--- config.mk ---
export PLATFORM = ihp-sg13g2
export DESIGN_NAME = axil_wr_arbiter_2x1
export DESIGN_NICKNAME = d
export VERILOG_FILES = /design/src/rtl/axil_arb_pkg.sv /design/src/rtl/axil_wr_arbiter_2x1_rr_arb2.sv /design/src/rtl/axil_wr_arbiter_2x1.sv
export SDC_FILE = /design/constraint.sdc
export NUM_CORES = 1
export LEC_CHECK = 0
export ABC_AREA = 1
export BUFFER_PORTS_ARGS = -buffer_cell sg13g2_buf_2
export CAP_MARGIN = 20
export CORE_ASPECT_RATIO = 2
export CORE_UTILIZATION = 34
export DETAILED_ROUTE_END_ITERATION = 7
export GPL_TIMING_DRIVEN = 0
export PLACE_DENSITY = 0.84
export SLEW_MARGIN = 10
export SYNTH_ARGS = -nofsm -noshare
export SYNTH_HDL_FRONTEND = slang
export SYNTH_SLANG_ARGS = --single-unit
--- constraint.sdc ---
create_clock -name clk -period 1 [get_ports clk]
set_input_delay 0.1 -clock clk [delete_from_list [all_inputs] [get_ports clk]]
set_output_delay 0.1 -clock clk [all_outputs]
set_load 0.03 [all_outputs]
--- src/rtl/axil_arb_pkg.sv ---
// Shared types and constants for the AXI4-Lite write arbiter.
package axil_arb_pkg;

  typedef enum logic [1:0] {
    IDLE = 2'd0,
    ADDR = 2'd1,
    RESP = 2'd2
  } arb_state_e;

  localparam logic [1:0] OKAY   = 2'b00;
  localparam logic [1:0] SLVERR = 2'b10;

endpackage

--- src/rtl/axil_wr_arbiter_2x1_rr_arb2.sv ---
// Two-way round-robin picker: a lone requester wins, a tie goes to the one not served last.
module rr_arb2 (
  input  logic [1:0] req,
  input  logic       last,
  output logic       gnt_idx,
  output logic       gnt_any
);

  always_comb begin
    gnt_any = |req;
    gnt_idx = 1'b0;
    if (req == 2'b11) begin
      gnt_idx = ~last;
    end else if (req == 2'b10) begin
      gnt_idx = 1'b1;
    end
  end

endmodule

--- src/rtl/axil_wr_arbiter_2x1.sv ---
// Two-slave AXI4-Lite write arbiter: round-robin, one outstanding write,
// AW/W/B forwarded to a single downstream port as an atomic transaction.
module axil_wr_arbiter_2x1
  import axil_arb_pkg::*;
#(
  parameter int ADDR_W = 32,
  parameter int DATA_W = 32,
  localparam int STRB_W = DATA_W / 8
) (
  input  logic              clk,
  input  logic              resetn,

  input  logic [ADDR_W-1:0] s0_awaddr,
  input  logic              s0_awvalid,
  output logic              s0_awready,
  input  logic [DATA_W-1:0] s0_wdata,
  input  logic [STRB_W-1:0] s0_wstrb,
  input  logic              s0_wvalid,
  output logic              s0_wready,
  output logic [1:0]        s0_bresp,
  output logic              s0_bvalid,
  input  logic              s0_bready,

  input  logic [ADDR_W-1:0] s1_awaddr,
  input  logic              s1_awvalid,
  output logic              s1_awready,
  input  logic [DATA_W-1:0] s1_wdata,
  input  logic [STRB_W-1:0] s1_wstrb,
  input  logic              s1_wvalid,
  output logic              s1_wready,
  output logic [1:0]        s1_bresp,
  output logic              s1_bvalid,
  input  logic              s1_bready,

  output logic [ADDR_W-1:0] m_awaddr,
  output logic              m_awvalid,
  input  logic              m_awready,
  output logic [DATA_W-1:0] m_wdata,
  output logic [STRB_W-1:0] m_wstrb,
  output logic              m_wvalid,
  input  logic              m_wready,
  input  logic [1:0]        m_bresp,
  input  logic              m_bvalid,
  output logic              m_bready,

  output logic [1:0]        dbg_state
);

  // Handshakes: a beat transfers on a cycle where valid and ready are both high;
  // valid never depends on ready, and ready only on the granted path's state.

  arb_state_e state_q, state_d;
  logic       grant_q, grant_d;
  logic       last_q, last_d;
  logic       aw_done_q, aw_done_d;
  logic       w_done_q, w_done_d;

  logic       pick_idx;
  logic       pick_any;

  logic       sel_awvalid;
  logic       sel_wvalid;
  logic       sel_bready;
  logic       aw_hs;
  logic       w_hs;

  rr_arb2 u_rr (
    .req     ({s1_awvalid, s0_awvalid}),
    .last    (last_q),
    .gnt_idx (pick_idx),
    .gnt_any (pick_any)
  );

  assign dbg_state = state_q;

  always_ff @(posedge clk) begin
    if (!resetn) begin
      state_q   <= IDLE;
      grant_q   <= 1'b0;
      last_q    <= 1'b1;
      aw_done_q <= 1'b0;
      w_done_q  <= 1'b0;
    end else begin
      state_q   <= state_d;
      grant_q   <= grant_d;
      last_q    <= last_d;
      aw_done_q <= aw_done_d;
      w_done_q  <= w_done_d;
    end
  end

  always_comb begin
    state_d    = state_q;
    grant_d    = grant_q;
    last_d     = last_q;
    aw_done_d  = aw_done_q;
    w_done_d   = w_done_q;

    m_awaddr   = '0;
    m_awvalid  = 1'b0;
    m_wdata    = '0;
    m_wstrb    = '0;
    m_wvalid   = 1'b0;
    m_bready   = 1'b0;

    s0_awready = 1'b0;
    s0_wready  = 1'b0;
    s0_bresp   = OKAY;
    s0_bvalid  = 1'b0;
    s1_awready = 1'b0;
    s1_wready  = 1'b0;
    s1_bresp   = OKAY;
    s1_bvalid  = 1'b0;

    sel_awvalid = grant_q ? s1_awvalid : s0_awvalid;
    sel_wvalid  = grant_q ? s1_wvalid  : s0_wvalid;
    sel_bready  = grant_q ? s1_bready  : s0_bready;
    aw_hs       = 1'b0;
    w_hs        = 1'b0;

    case (state_q)
      IDLE: begin
        if (pick_any) begin
          grant_d = pick_idx;
          state_d = ADDR;
        end
      end

      ADDR: begin
        m_awaddr  = grant_q ? s1_awaddr : s0_awaddr;
        m_wdata   = grant_q ? s1_wdata  : s0_wdata;
        m_wstrb   = grant_q ? s1_wstrb  : s0_wstrb;
        m_awvalid = sel_awvalid & ~aw_done_q;
        m_wvalid  = sel_wvalid & ~w_done_q;
        if (grant_q) begin
          s1_awready = m_awready & ~aw_done_q;
          s1_wready  = m_wready & ~w_done_q;
        end else begin
          s0_awready = m_awready & ~aw_done_q;
          s0_wready  = m_wready & ~w_done_q;
        end
        aw_hs = m_awvalid & m_awready;
        w_hs  = m_wvalid & m_wready;
        // Either channel may finish first; the flags remember which one already has.
        if ((aw_done_q | aw_hs) && (w_done_q | w_hs)) begin
          aw_done_d = 1'b0;
          w_done_d  = 1'b0;
          state_d   = RESP;
        end else begin
          aw_done_d = aw_done_q | aw_hs;
          w_done_d  = w_done_q | w_hs;
        end
      end

      RESP: begin
        m_bready = sel_bready;
        if (grant_q) begin
          s1_bvalid = m_bvalid;
          s1_bresp  = m_bresp;
        end else begin
          s0_bvalid = m_bvalid;
          s0_bresp  = m_bresp;
        end
        if (m_bvalid && m_bready) begin
          last_d  = grant_q;
          state_d = IDLE;
        end
      end

      default: begin
        state_d = IDLE;
      end
    endcase
  end

endmodule

# Yosys cells after proc, flatten, opt, wreduce, memory -nomap -nowiden
# Index checks and enable logic that the tools add are counted.
word_totals:
  ff_bits: 6
  input_bits: 149
  out_inout_bits: 83
  word_cells: 66
op_classes:
  eq_ne: 7
  muxes: 36
  n_bitwise: 11
  n_reduce_logical: 7
op_table:
  columns: ["op", "count"]
  rows:
  - ["32-bit two-way mux", 4]
  - ["1-bit two-way mux", 22]
  - ["2-bit two-way mux", 7]
  - ["4-bit two-way mux", 2]
  - ["1-bit bitwise AND", 6]
  - ["2-bit == test, second input constant", 3]
  - ["2-bit inequality test, second input constant", 3]
  - ["2-bit case mux with 3 select lines", 1]
  - ["2-bit AND reduction", 2]
  - ["1-bit NOT", 3]
  - ["3-bit AND reduction", 1]
  - ["2-bit by 1-bit == test with 1-bit output, second input constant", 1]
  - ["1-bit logical AND", 2]
  - ["2-bit logical NOT", 1]
  - ["1-bit OR", 2]
  - ["2-bit OR reduction", 1]

# Depth between registers and ports, before layout
logic_depth:
  depth_word: 7
  ltp_mapped: 9
  depth_no_buf: 7

# Modules after synthesis
# From an unflattened synthesis, not the netlist that was laid out.
hier_totals:
  cells_unflattened: 306
  hier_area_um2: 3064.5
modules_own_cells:
  columns: ["mod", "instances", "cells_per_inst", "area_per_inst_um2", "seq_area_each_um2"]
  rows:
  - ["axil_wr_arbiter_2x1", 1, 303, 3030.0, 293.9]
  - ["rr_arb2", 1, 3, 34.5, 0.0]

# Worst setup path before layout
# Ideal clock, no wire load.
synth_timing:
  path_type: "reg2out"
  start: "reg state_q[0], in the netlist dbg_state[0]"
  end: "out s0_awready"
  arrival_ns: 1.047
  t_required_ns: 0.900
  path_slack_ns: -0.147
  stages_incl_launch_ff: 9
  path_buffers: 2
  path_cell_list: "dfrbpq_1 inv_2 nor2_2 inv_2 nor2_2 buf_8 buf_16 inv_1 nor3_1"
synth_via:
  elab_chain_cells: 2
synth_lines:
  columns: ["item", "line", "text"]
  rows:
  - ["from (decl)", "axil_wr_arbiter_2x1.sv:52", "arb_state_e state_q, state_d;"]
  - ["from (signal assigned)", "axil_wr_arbiter_2x1.sv:84", "state_q <= state_d;"]
  - ["2-bit by 1-bit == test with 1-bit output", "axil_wr_arbiter_2x1.sv:121", "case (state_q)"]
  - ["1-bit two-way mux", "axil_wr_arbiter_2x1.sv:121", null]
  - ["to (decl)", "axil_wr_arbiter_2x1.sv:15", "output logic s0_awready,"]
# Every way passes these cells.

# Final worst setup path
layout_timing:
  start: "reg state_q[0], in the netlist dbg_state[0]"
  end: "out m_awaddr[8]"
layout_via:
  elab_chain_cells: 2
layout_lines:
  columns: ["item", "line", "text"]
  rows:
  - ["2-bit by 1-bit == test with 1-bit output", "axil_wr_arbiter_2x1.sv:121", null]
  - ["32-bit two-way mux", "axil_wr_arbiter_2x1.sv:121", null]
  - ["to (decl)", "axil_wr_arbiter_2x1.sv:35", "output logic [ADDR_W-1:0] m_awaddr,"]
# Every way passes these cells.

==> results.sh <==
export IMPL_r2r_start="grant_q$_SDFFE_PN0P_"
export IMPL_startpoint_type="flip-flop"
export IMPL_syn_to_final_growth_pct=131
export IMPL_status="finished, violations left"
export IMPL_peakVddDrop_v=0.00769
export IMPL_nNetsFinal=719
export IMPL_die_area_um2=15500
export IMPL_fp_row_count=32
export IMPL_grt_max_degree=9
export IMPL_synthCells=295
export IMPL_grt_antenna_before_repair=0
export IMPL_nFillCells=312
export IMPL_cts_buffers=3
export IMPL_hold_class="primary input to flip-flop"
export IMPL_crit_type="flip-flop to output port"
export IMPL_layout_commonest_cell="buf_2"
export IMPL_yosysUniqueCellTypes=18
export IMPL_cp_startpoint="dbg_state[0]$_SDFFE_PN0P_"
export IMPL_route_detailed_drc=0
export IMPL_setup_violations=72
export IMPL_worst_hold_slack_ns=0.102
export IMPL_powerDensity_nw_per_um2=300
export IMPL_final_util=0.815
export IMPL_cp_end_kind="output port"
export IMPL_cts_htree_levels=1
export IMPL_power_leakage_nw=163
export IMPL_die_x_um=97.1
export IMPL_final_period_utilization=1.24
export IMPL_antenna_cells=0
export IMPL_first_global_vias=2476
export IMPL_die_h_um=159
export IMPL_core_area_um2=7430
export IMPL_skew_ns=0.00696
export IMPL_clockBufferDepth=2
export IMPL_hold_violations=0
export IMPL_root_buffer="buf_4"
export IMPL_place_congestion=0.556
export IMPL_endpoint="m_awaddr[8]"
export IMPL_synthesis_area_um2=2630
export IMPL_drv_cap=0
export IMPL_io_pins=232
export IMPL_cts_sinks=6
export IMPL_r2r_cells=8
export IMPL_wire_per_inst_um=25.0
export IMPL_drt_wl_total_mm=14.2
export IMPL_fin_area_um2=6060
export IMPL_fin_total_pwr_mw=1.82
export IMPL_io_buffers=231
export IMPL_cts_tree="built"
export IMPL_grt_pass1_wl_mm=18.7
export IMPL_max_clock_freq_mhz=805
export IMPL_rr_endpoint="dbg_state[1]$_SDFFE_PN0P_"
export IMPL_cp_data_arrival_time_ns=1.14
export IMPL_drv_fanout=0
export IMPL_groute_usage_overall=0.112
export IMPL_clk_latency_ns=0.16
export IMPL_slew_headroom=0.946
export IMPL_overflow=0
export IMPL_cp_required_ns=0.90
export IMPL_violations="negative setup slack"
export IMPL_r2r_slack_ns=0.06
export IMPL_n_tap_cell=0
export IMPL_avgSynthCellArea_um2=8.90
export IMPL_drv_slew=0
export IMPL_postRouteAntennaNets=0
export IMPL_vias=2878
export IMPL_fin_crit_ns=1.24
export IMPL_ys_seq_area_frac=0.112
export IMPL_mostFrequentLayoutCells="buf_2, inv_1, o21ai_1, nand2_1, nand2_2"
export IMPL_start_util=0.353
export IMPL_hpwl_mm=11.8
export IMPL_cts_clk_slew_worst_paths_ns=0.04
export IMPL_synth_seq_cells=6
export IMPL_first_iter_violations=170
export IMPL_grt_setup_unrepaired="true"
export IMPL_cp_max_fo=7
export IMPL_worst_pin_slew_ns=0.135
export IMPL_first_pass_iters=4
export IMPL_final_layout_size_suffix_gt1_frac=0.562
export IMPL_fin_setup_tns_ns=-13.91
export IMPL_synth_warnings=1
export IMPL_setup_slack_ns=-0.242
export IMPL_avgViaCountPerCell=5.06
export IMPL_postPlaceCellArea_um2=4910
## registers in the layout (all words and copies together) (netlist names)
name       flops
dbg_state      2
aw_done_q      1
grant_q        1
last_q         1
w_done_q       1
## synth_stat cells, drive strengths merged
master	count	area, um2
a21oi	7	63.5
a22oi	2	21.7
buf	17	283
dfrbpq	6	294
inv	81	446
nand2	86	660
nand2b	2	18.1
nand3	2	18.1
nor2	11	87.1
nor3	9	81.6
o21ai	71	644
tiehi	1	7.26
## worst max-delay path: stages, from the launching register on
cell	delay (ns)
dfrbpq_2	0.19
inv_2	0.03
nor2_2	0.06
buf_2	0.09
nand2_2	0.07
buf_16	0.11
buf_16	0.08
buf_8	0.07
o21ai_1	0.12
buf_2	0.15
## how the worst min path moves through the flow
stage / from / endpoint / slack [ns] / cells after the start
final: resetn / last_q$_SDFFE_PN1P_ / 0.10 / 2
after global routing: resetn / last_q$_SDFFE_PN1P_ / 0.10 / 2
after global placement: resetn / last_q$_SDFFE_PN1P_ / 0.27 / 2
after detailed placement: resetn / last_q$_SDFFE_PN1P_ / 0.28 / 2
after floorplan: resetn / last_q$_SDFFE_PN1P_ / 0.17 / 1
after CTS: resetn / last_q$_SDFFE_PN1P_ / 0.11 / 2
## power by group
| group | internal, mW | switching, mW |
|---|---|---|
| Combinational | 0.636 | 0.660 |
| Clock | 0.120 | 0.0617 |
| Sequential | 0.334 | 0.00687 |
## cell families after synthesis
family                 synth area share
and+or+nand+nor                   0.330
other                           0.00276
AOI/OAI and AO/OA                 0.278
buffers and inverters             0.278
DFF                               0.112
## area by class of cell
type / count / area (um2) / area share
plain buffers: 16 / 564 / 0.0931
clock buffers: 4 / 50.8 / 0.00838
inverters: 81 / 448 / 0.0740
multi-input cells: 190 / 1710 / 0.283
flip-flops and latches: 6 / 299 / 0.0494
tie cells: 6 / 43.5 / 0.00719
repair buffers: 266 / 2940 / 0.485
## metrics by stage
step	setup WS [ns]	std cells
2_1_floorplan	-0.0153	300
3_3_place_gp	-0.0594	531
3_5_place_dp	-0.602	546
4_1_cts	-0.227	562
5_1_grt	-0.305	569
6_report	-0.242	569
## metal layers
layer	wire length, um	share of wire	track usage
Metal4	924	0.065	0.00683
Metal2	8190	0.57	0.323
Metal5	0	0	0
Metal3	5130	0.36	0.142
## what timing repair did
action	4_1_cts	5_1_grt
hold endpoints to repair	0	0
setup buffers	12	8
hold buffers	0	0
gates resized for setup	72	41
setup endpoints to repair	83	80
pin swaps	8	14
Note: power is estimated with default switching activity, not from simulation.
